File: src/rtl/digit_scan.sv
// Six-digit seven-segment scan controller; outputs are a pure mux of idx/active, no added latency.
// Loads are double-buffered and applied only at the frame wrap, so every frame shows one value.
module digit_scan #(
  parameter int DIV_CNT = 50000,
  parameter bit LZB_EN  = 1'b0
) (
  input  logic        clk,
  input  logic        rst,
  input  logic [23:0] data_in,
  input  logic [5:0]  en_in,
  input  logic        load,
  output logic [3:0]  data_disp,
  output logic [2:0]  ctrl,
  output logic        upd_pend,
  output logic        frame_start
);

  localparam int            CW      = (DIV_CNT > 1) ? $clog2(DIV_CNT) : 1;
  localparam logic [CW-1:0] CNT_MAX = CW'(DIV_CNT - 1);

  logic [CW-1:0] cnt_q, cnt_d;
  logic [2:0]    idx_q, idx_d;
  logic [23:0]   act_data_q, act_data_d;
  logic [5:0]    act_en_q, act_en_d;
  logic [23:0]   pend_data_q, pend_data_d;
  logic [5:0]    pend_en_q, pend_en_d;
  logic          upd_pend_q, upd_pend_d;
  logic          frame_start_q, frame_start_d;
  logic          tick, wrap;
  logic [5:0]    blank;
  logic          zero_above;
  logic [3:0]    nib;
  logic          shown;

  always_comb begin
    tick          = (cnt_q == CNT_MAX);
    wrap          = tick && (idx_q == 3'd5);
    cnt_d         = tick ? '0 : cnt_q + 1'b1;
    idx_d         = idx_q;
    if (tick) begin
      idx_d = (idx_q == 3'd5) ? 3'd0 : idx_q + 3'd1;
    end
    act_data_d    = act_data_q;
    act_en_d      = act_en_q;
    pend_data_d   = pend_data_q;
    pend_en_d     = pend_en_q;
    upd_pend_d    = upd_pend_q;
    frame_start_d = wrap;
    // Transfer uses the old pending value; a coincident load refills pending afterwards.
    if (wrap && upd_pend_q) begin
      act_data_d = pend_data_q;
      act_en_d   = pend_en_q;
      upd_pend_d = 1'b0;
    end
    if (load) begin
      pend_data_d = data_in;
      pend_en_d   = en_in;
      upd_pend_d  = 1'b1;
    end
  end

  always_ff @(posedge clk or posedge rst) begin
    if (rst) begin
      cnt_q         <= '0;
      idx_q         <= 3'd0;
      act_data_q    <= 24'd0;
      act_en_q      <= 6'b111111;
      pend_data_q   <= 24'd0;
      pend_en_q     <= 6'b111111;
      upd_pend_q    <= 1'b0;
      frame_start_q <= 1'b0;
    end else begin
      cnt_q         <= cnt_d;
      idx_q         <= idx_d;
      act_data_q    <= act_data_d;
      act_en_q      <= act_en_d;
      pend_data_q   <= pend_data_d;
      pend_en_q     <= pend_en_d;
      upd_pend_q    <= upd_pend_d;
      frame_start_q <= frame_start_d;
    end
  end

  // Digit i is leading-blanked when nibbles i..5 are all zero; digit 0 always shows.
  always_comb begin
    blank      = 6'b000000;
    zero_above = 1'b1;
    if (LZB_EN) begin
      for (int i = 5; i >= 1; i--) begin
        zero_above = zero_above && (act_data_q[4*i +: 4] == 4'h0);
        blank[i]   = zero_above;
      end
    end
  end

  always_comb begin
    nib   = 4'h0;
    shown = 1'b0;
    case (idx_q)
      3'd0: begin nib = act_data_q[3:0];   shown = act_en_q[0] && !blank[0]; end
      3'd1: begin nib = act_data_q[7:4];   shown = act_en_q[1] && !blank[1]; end
      3'd2: begin nib = act_data_q[11:8];  shown = act_en_q[2] && !blank[2]; end
      3'd3: begin nib = act_data_q[15:12]; shown = act_en_q[3] && !blank[3]; end
      3'd4: begin nib = act_data_q[19:16]; shown = act_en_q[4] && !blank[4]; end
      3'd5: begin nib = act_data_q[23:20]; shown = act_en_q[5] && !blank[5]; end
      default: begin nib = 4'h0; shown = 1'b0; end
    endcase
  end

  assign data_disp   = nib;
  assign ctrl        = shown ? idx_q : 3'd7;
  assign upd_pend    = upd_pend_q;
  assign frame_start = frame_start_q;

endmodule
File: config.mk
export PLATFORM = asap7
export DESIGN_NAME = digit_scan
export DESIGN_NICKNAME = d
export VERILOG_FILES = /design/src/rtl/digit_scan.sv
export SDC_FILE = /design/constraint.sdc
export NUM_CORES = 1
export LEC_CHECK = 0
export BUFFER_PORTS_ARGS = -buffer_cell BUFx2_ASAP7_75t_R
export CELL_PAD_IN_SITES_DETAIL_PLACEMENT = 1
export CELL_PAD_IN_SITES_GLOBAL_PLACEMENT = 1
export CORE_ASPECT_RATIO = 1.1
export CORE_UTILIZATION = 52
export CORNER = TC
export CTS_BUF_LIST = BUFx16f_ASAP7_75t_R
export CTS_CLUSTER_SIZE = 30
export DETAILED_ROUTE_END_ITERATION = 6
export PLACE_DENSITY = 0.95
export SETUP_SLACK_MARGIN = 15.0
export SLEW_MARGIN = 10
export SYNTH_ARGS = -nofsm -noshare
export SYNTH_HDL_FRONTEND = slang
export SYNTH_SLANG_ARGS = --single-unit
File: constraint.sdc
# times in ps, capacitances in fF
create_clock -name clk -period 580 [get_ports clk]
set_input_delay 87 -clock clk [delete_from_list [all_inputs] [get_ports clk]]
set_output_delay 87 -clock clk [all_outputs]
set_load 3 [all_outputs]
==> out/metrics.cfg, run 1 <==
[sta]
hold_viol = 0
slew_viol_final = 0
fmax_mhz = 2130
slew_headroom = 0.282
rsz0062_at_grt = false
skew_ps = 4.02
fin_crit_ps = 470
post-route-period-util = 0.811
setup_viol = 0
setup_tns_ps = 0
tightest_slew_ps = 230

[detailed_routing]
detail-route-antenna-nets = 0
wl_um = 1200
wl_per_cell_um = 1.89
dr.pass1.iters = 3
drt-initial-drc-count = 114
viasPerCell = 6.66
drc = 0
vias = 4233

[global_route]
grt_max_degree = 47
grt_pass1_vias = 4133
grt_pass1_wl_um = 2010
grt_use_total = 0.0940
grt-ovfl-total = 0

[yosys]
ys_seq_elements = 81
synth.avg_cell_area_um2 = 0.137
yosys.cell_types.count = 30
yosysSeqAreaShare = 0.503
syn-cell-area_um2 = 61.1
yosysWarnings = 1
syn_inst = 446

[setup_path]
cp_slowest_cell = DFFASRHQNx1
path_class = reg2out
startpoint_type = register
cp.required_ps = 493
worstPathArrival_ps = 383
crit_buf_inv = 2
crit_path_max_fanout = 17
cp-end-kind = output pin
worstPathCellList = INVx1 -> OA211x2 -> OA21x2 -> AO221x1 -> BUFx2
crit_family = compound AO/OA/AOI/OAI gates
cpPeakStageDelay_ps = 109

[cells_and_area]
syn2layout_area_growth_pct = 16.4
final_common_cell = INVx1
antenna_cells = 0
drive_gt1_frac = 0.262
fillers = 867
final_cell_mix = INVx1, DFFASRHQNx1, TIEHIx1
nets = 582
fin_cells = 636

[job]
cap_violations = 0

[die]
die_h_um = 13.4
core.rowCount = 41
die_w_um = 12.3
boundaryPins = 42
core_um2 = 114
initial_core_util = 0.538
dieArea_um2 = 165

[clock_tree]
ctsLongestPathBuffers = 2
holdBufCountCts = 0
clk_latency_ps = 47
cts.sinks = 81
cts_tree = built
cts_inserted_buffers = 9
post_cts_resized = 0
h-tree-depth = 3
post-cts-setup-buffers = 0
clockRootBuffer = BUFx16f
clk_pin_slew_ps = 11

[pwr]
leakage_nw = 50.9
power_density_mw_per_mm2 = 4520
irDropWorstVdd_uv = 2680

[placed_design]
place_inst = 620
place_hpwl_um = 835
gp_congestion = 0.545
io_buffers = 41

[worst_hold_path]
min_path_type = reg2reg

[run_status]
outcome = finished clean

report_power, final:
group          switching (mW)  internal [mW]  leakage (nW)
logic                  0.0173         0.0107          33.0
registers             0.00163          0.117          13.0
clock network          0.0653          0.109          4.91
total                  0.0843          0.237          50.9
sequential cells by signal (all words and copies together) (netlist names):
signal and count:
act_data_q 24, act_en_q 6, cnt_q 16, frame_start 1
idx_q 3, pend_data_q 24, pend_en_q 6, upd_pend 1
routing by layer:
metal	vias up	global-route usage	wire, µm
M4	29	0.0272	105
M5	0	0.0259	30
M3	228	0.205	662
M2	2381	0.201	402
M1	1595	-	-
M6	0	0	0
M7	-	0	0
path summary, 6_finish.rpt:
kind / cells after the start / slack (ps) / endpoint / start
setup reg to reg: 4 / 150 / act_data_q[21] / idx_q[0]
max in group asynchronous: 3 / 364 / pend_data_q[14] / rst
hold reg to reg: 0 / 66 / cnt_q[0] / cnt_q[0]
hold / removal: 0 / 66 / cnt_q[0] / cnt_q[0]
setup / recovery: 5 / 110 / data_disp[2] / idx_q[0]
min in group asynchronous: 2 / 81 / frame_start / rst
Yosys cell counts:
cell / instances / area [µm²]
NAND2x1: 39 / 3.41
OA33x2: 1 / 0.146
AO21x1: 11 / 0.962
OR2x2: 1 / 0.0875
AND5x1: 2 / 0.233
AND4x1: 5 / 0.510
BUFx3: 4 / 0.350
DFFASRHQNx1: 81 / 30.7
AO22x1: 1 / 0.131
OR5x1: 37 / 4.32
XOR2x2: 2 / 0.321
OA22x2: 1 / 0.146
OR3x2: 1 / 0.102
AND3x1: 6 / 0.525
OR3x1: 10 / 0.875
AND2x2: 7 / 0.612
OR4x2: 1 / 0.117
TIEHIx1: 1 / 0.0437
XNOR2x2: 5 / 0.802
OA21x2: 63 / 6.43
INVx1: 111 / 4.86
NOR2x1: 2 / 0.175
OAI22x1: 4 / 0.583
AOI21x1: 1 / 0.117
AO221x1: 1 / 0.146
BUFx2: 27 / 1.97
XNOR2x1: 1 / 0.175
OR4x1: 8 / 0.816
OAI21x1: 6 / 0.700
OA211x2: 6 / 0.700
logic make-up after synthesis:
logic type	synth area share
AO/OA/AOI/OAI	0.165
XOR/XNOR	0.0213
buffers and inverters	0.117
flip-flops	0.503
other	0.000716
AND/OR/NAND/NOR	0.193
metrics by stage:
| stage | area [µm²] | util | worst slack [ps] | total power [mW] | hold slack (ps) |
|---|---|---|---|---|---|
| final | 71.1 | 0.626 | 110 | 0.321 | 65.9 |
| after global routing | 71.1 | 0.626 | 100 | 0.330 | 66.8 |
| after CTS | 71.1 | 0.626 | 114 | 0.323 | 64.7 |
| after detailed placement | 67.8 | 0.597 | 162 | 0.149 | 63.0 |
| after global placement | 67.8 | 0.597 | 174 | 0.148 | 59.7 |
| after floorplan | 64.6 | - | 165 | 0.143 | 57.1 |
layout make-up:
class                      instances  area [µm²]  share of cell area
tie                               81        3.54              0.0498
inverter                         111        4.87              0.0685
clock buffer                       9        2.89              0.0406
sequential                        81        30.7               0.432
timing repair buffer              43        3.16              0.0445
multi-input combinational        222        23.1               0.326
clock inverter                     7       0.379             0.00533
tap                               82        2.39              0.0336
No activity file was read; power rests on OpenSTA's default activity.
==> inputs of run 2 (changes only) <==
--- a/config.mk
+++ b/config.mk
@@ -9,12 +9,12 @@
 export CELL_PAD_IN_SITES_DETAIL_PLACEMENT = 1
 export CELL_PAD_IN_SITES_GLOBAL_PLACEMENT = 1
 export CORE_ASPECT_RATIO = 1.1
-export CORE_UTILIZATION = 52
+export CORE_UTILIZATION = 43
 export CORNER = TC
 export CTS_BUF_LIST = BUFx16f_ASAP7_75t_R
 export CTS_CLUSTER_SIZE = 30
 export DETAILED_ROUTE_END_ITERATION = 6
-export PLACE_DENSITY = 0.95
+export PLACE_DENSITY = 0.88
 export SETUP_SLACK_MARGIN = 15.0
 export SLEW_MARGIN = 10
 export SYNTH_ARGS = -nofsm -noshare
==> constraint.sdc (replaced) <==
# times in ps, capacitances in fF
create_clock -name clk -period 400 [get_ports clk]
set_input_delay 60 -clock clk [delete_from_list [all_inputs] [get_ports clk]]
set_output_delay 60 -clock clk [all_outputs]
set_load 3 [all_outputs]
==> run 2 against run 1 <==
Utilization shrank 10 points. Highest routed layer unchanged. Sequential power increased by 45%. First-iteration DRC count fell by 22%. Setup slack got worse by 64 ps. Critical path depth is 1 higher. Cell area increased by 1.3%. Combinational power rose by 46%. Clock skew rose by 0.65 ps. Clock power up 49%. Die area rose by 18%. Total power is 47% higher. Via count shrank 1.1%. Largest cell class unchanged.
==> out/metrics.cfg, run 2 (same netlist as run 1, synthesis figures left out) <==
[setup_path]
rrSetupSlack_ps = 82  ; -68 ps
cp.required_ps = 340  ; -153 ps
startpoint_type = register
worstPathArrival_ps = 294  ; -89 ps
cp-end-kind = output pin
path_class = reg2out
crit_path_max_fanout = 13  ; -4

[sta]
rsz0062_at_grt = false
timing.hold.ws_ps = 42.4  ; -23.6 ps
slew_viol_final = 0  ; unchanged
fin_ws_ps = 46.1  ; -63.7 ps
post-route-period-util = 0.885
setup_tns_ps = 0  ; unchanged
tightest_slew_ps = 210  ; -19.3 ps
hold_viol = 0  ; unchanged
fmax_mhz = 2830
slew_headroom = 0.343  ; +0.0604
fin_crit_ps = 354
setup_viol = 0  ; unchanged
skew_ps = 4.68  ; +0.654 ps

[clock_tree]
clockRootBuffer = BUFx16f
cts_inserted_buffers = 9  ; unchanged
clk_pin_slew_ps = 11  ; about the same
h-tree-depth = 3  ; unchanged
post-cts-setup-buffers = 0  ; unchanged
cts_tree = built
post_cts_resized = 0  ; unchanged
clk_latency_ps = 49  ; +2 ps
ctsLongestPathBuffers = 2  ; unchanged
cts.sinks = 81  ; unchanged
holdBufCountCts = 0  ; unchanged

[global_route]
grt_max_degree = 44  ; -6.4%
grt_pass1_wl_um = 1900  ; -5.2%
grt-ovfl-total = 0  ; unchanged
grt_pass1_vias = 3997  ; -3.3%
grt_use_total = 0.0770  ; -0.0170

[detailed_routing]
dr.pass1.iters = 4  ; +1
wl_per_cell_um = 1.79  ; -5.2%
detail-route-antenna-nets = 0  ; unchanged
vias = 4187  ; -1.1%
drt-initial-drc-count = 89  ; -22%
wl_um = 1160  ; -3.1%
drc = 0  ; unchanged
viasPerCell = 6.44  ; -3.2%

[die]
dieArea_um2 = 194  ; +18%
die_h_um = 14.5  ; +8.5%
initial_core_util = 0.445  ; -0.0923
boundaryPins = 42  ; unchanged
die_w_um = 13.4  ; +8.4%
core.rowCount = 45  ; +9.8%
core_um2 = 137  ; +21%

[pwr]
power.total_mw = 0.472  ; +47%
irDropWorstVdd_uv = 4060  ; +51%
leakage_nw = 52.5  ; +3.1%
power_density_mw_per_mm2 = 6550  ; +45%

[cells_and_area]
fillers = 962  ; +11%
multi_input_area_um2 = 23.1  ; unchanged
seq_area_um2 = 30.7  ; unchanged
fin_cells = 650  ; +2.2%
final_cell_mix = INVx1, DFFASRHQNx1, TIEHIx1
syn2layout_area_growth_pct = 18.0
nets = 588  ; +1.0%
final_common_cell = INVx1
final_area_um2 = 72.0  ; +1.3%
antenna_cells = 0  ; unchanged
drive_gt1_frac = 0.275  ; +0.0133
utilization = 0.525  ; -0.101
top_regs = act_data_q: 24 flops, pend_data_q: 24 flops, cnt_q: 16 flops

[placed_design]
io_buffers = 41  ; unchanged
place_hpwl_um = 834  ; about the same
dpl_cell_area_um2 = 68.7  ; +1.3%
place_inst = 634  ; +2.3%
gp_congestion = 0.555  ; +1.8%
place_ws_ps = 87.4  ; -75.0 ps

[worst_hold_path]
min_path_type = in2reg

[run_status]
outcome = finished clean

[job]
cap_violations = 0  ; unchanged

## run 2: changes by cell type in the layout (fill, tap and decap cells not counted)
cell | before | now
BUFx3 | 2 | 6
BUFx6f | 0 | 2
INVx1 | 113 | 110
INVx2 | 4 | 5
INVx3 | 1 | 3
## run 2: final timing paths
| kind | from | end | cells past startpoint |
|---|---|---|---|
| min in group asynchronous | rst | upd_pend | 2 |
| hold reg to reg | cnt_q[0] | cnt_q[0] | 0 |
| setup reg to reg | cnt_q[0] | act_data_q[11] | 5 |
| setup / recovery | idx_q[1] | data_disp[1] | 6 |
| max in group asynchronous | rst | pend_data_q[16] | 3 |
| hold / removal | en_in[3] | pend_en_q[3] | 4 |
## run 2: routing by layer
layer	part of all wire	track usage	up-vias	routed length [µm]
M5	0.033	0.0302	0	38
M4	0.082	0.0220	30	95
M3	0.51	0.153	212	594
M1	-	-	1607	-
M2	0.37	0.173	2338	434
M7	0	0	-	0
M6	0	0	0	0
## run 2: area by class of cell
| class | instances | share of cell area |
|---|---|---|
| Sequential cell | 81 | 0.426 |
| Multi-Input combinational cell | 222 | 0.321 |
| Inverter | 111 | 0.0676 |
| Timing Repair Buffer | 49 | 0.0528 |
| Tie cell | 81 | 0.0492 |
| Clock buffer | 9 | 0.0401 |
| Tap cell | 90 | 0.0364 |
| Clock inverter | 7 | 0.00628 |
## run 2: where the power goes
| group | internal (mW) | switching (mW) |
|---|---|---|
| Clock | 0.159 | 0.0997 |
| Combinational | 0.0158 | 0.0251 |
| Sequential | 0.170 | 0.00226 |
| Total | 0.345 | 0.127 |
## run 2: worst max-delay path, cell delays in order, from the launching register on
cell,delay (ps)
DFFASRHQNx1,70
BUFx3,40
OR3x1,33
OA21x2,18
OA211x2,36
OAI22x1,18
BUFx2,30
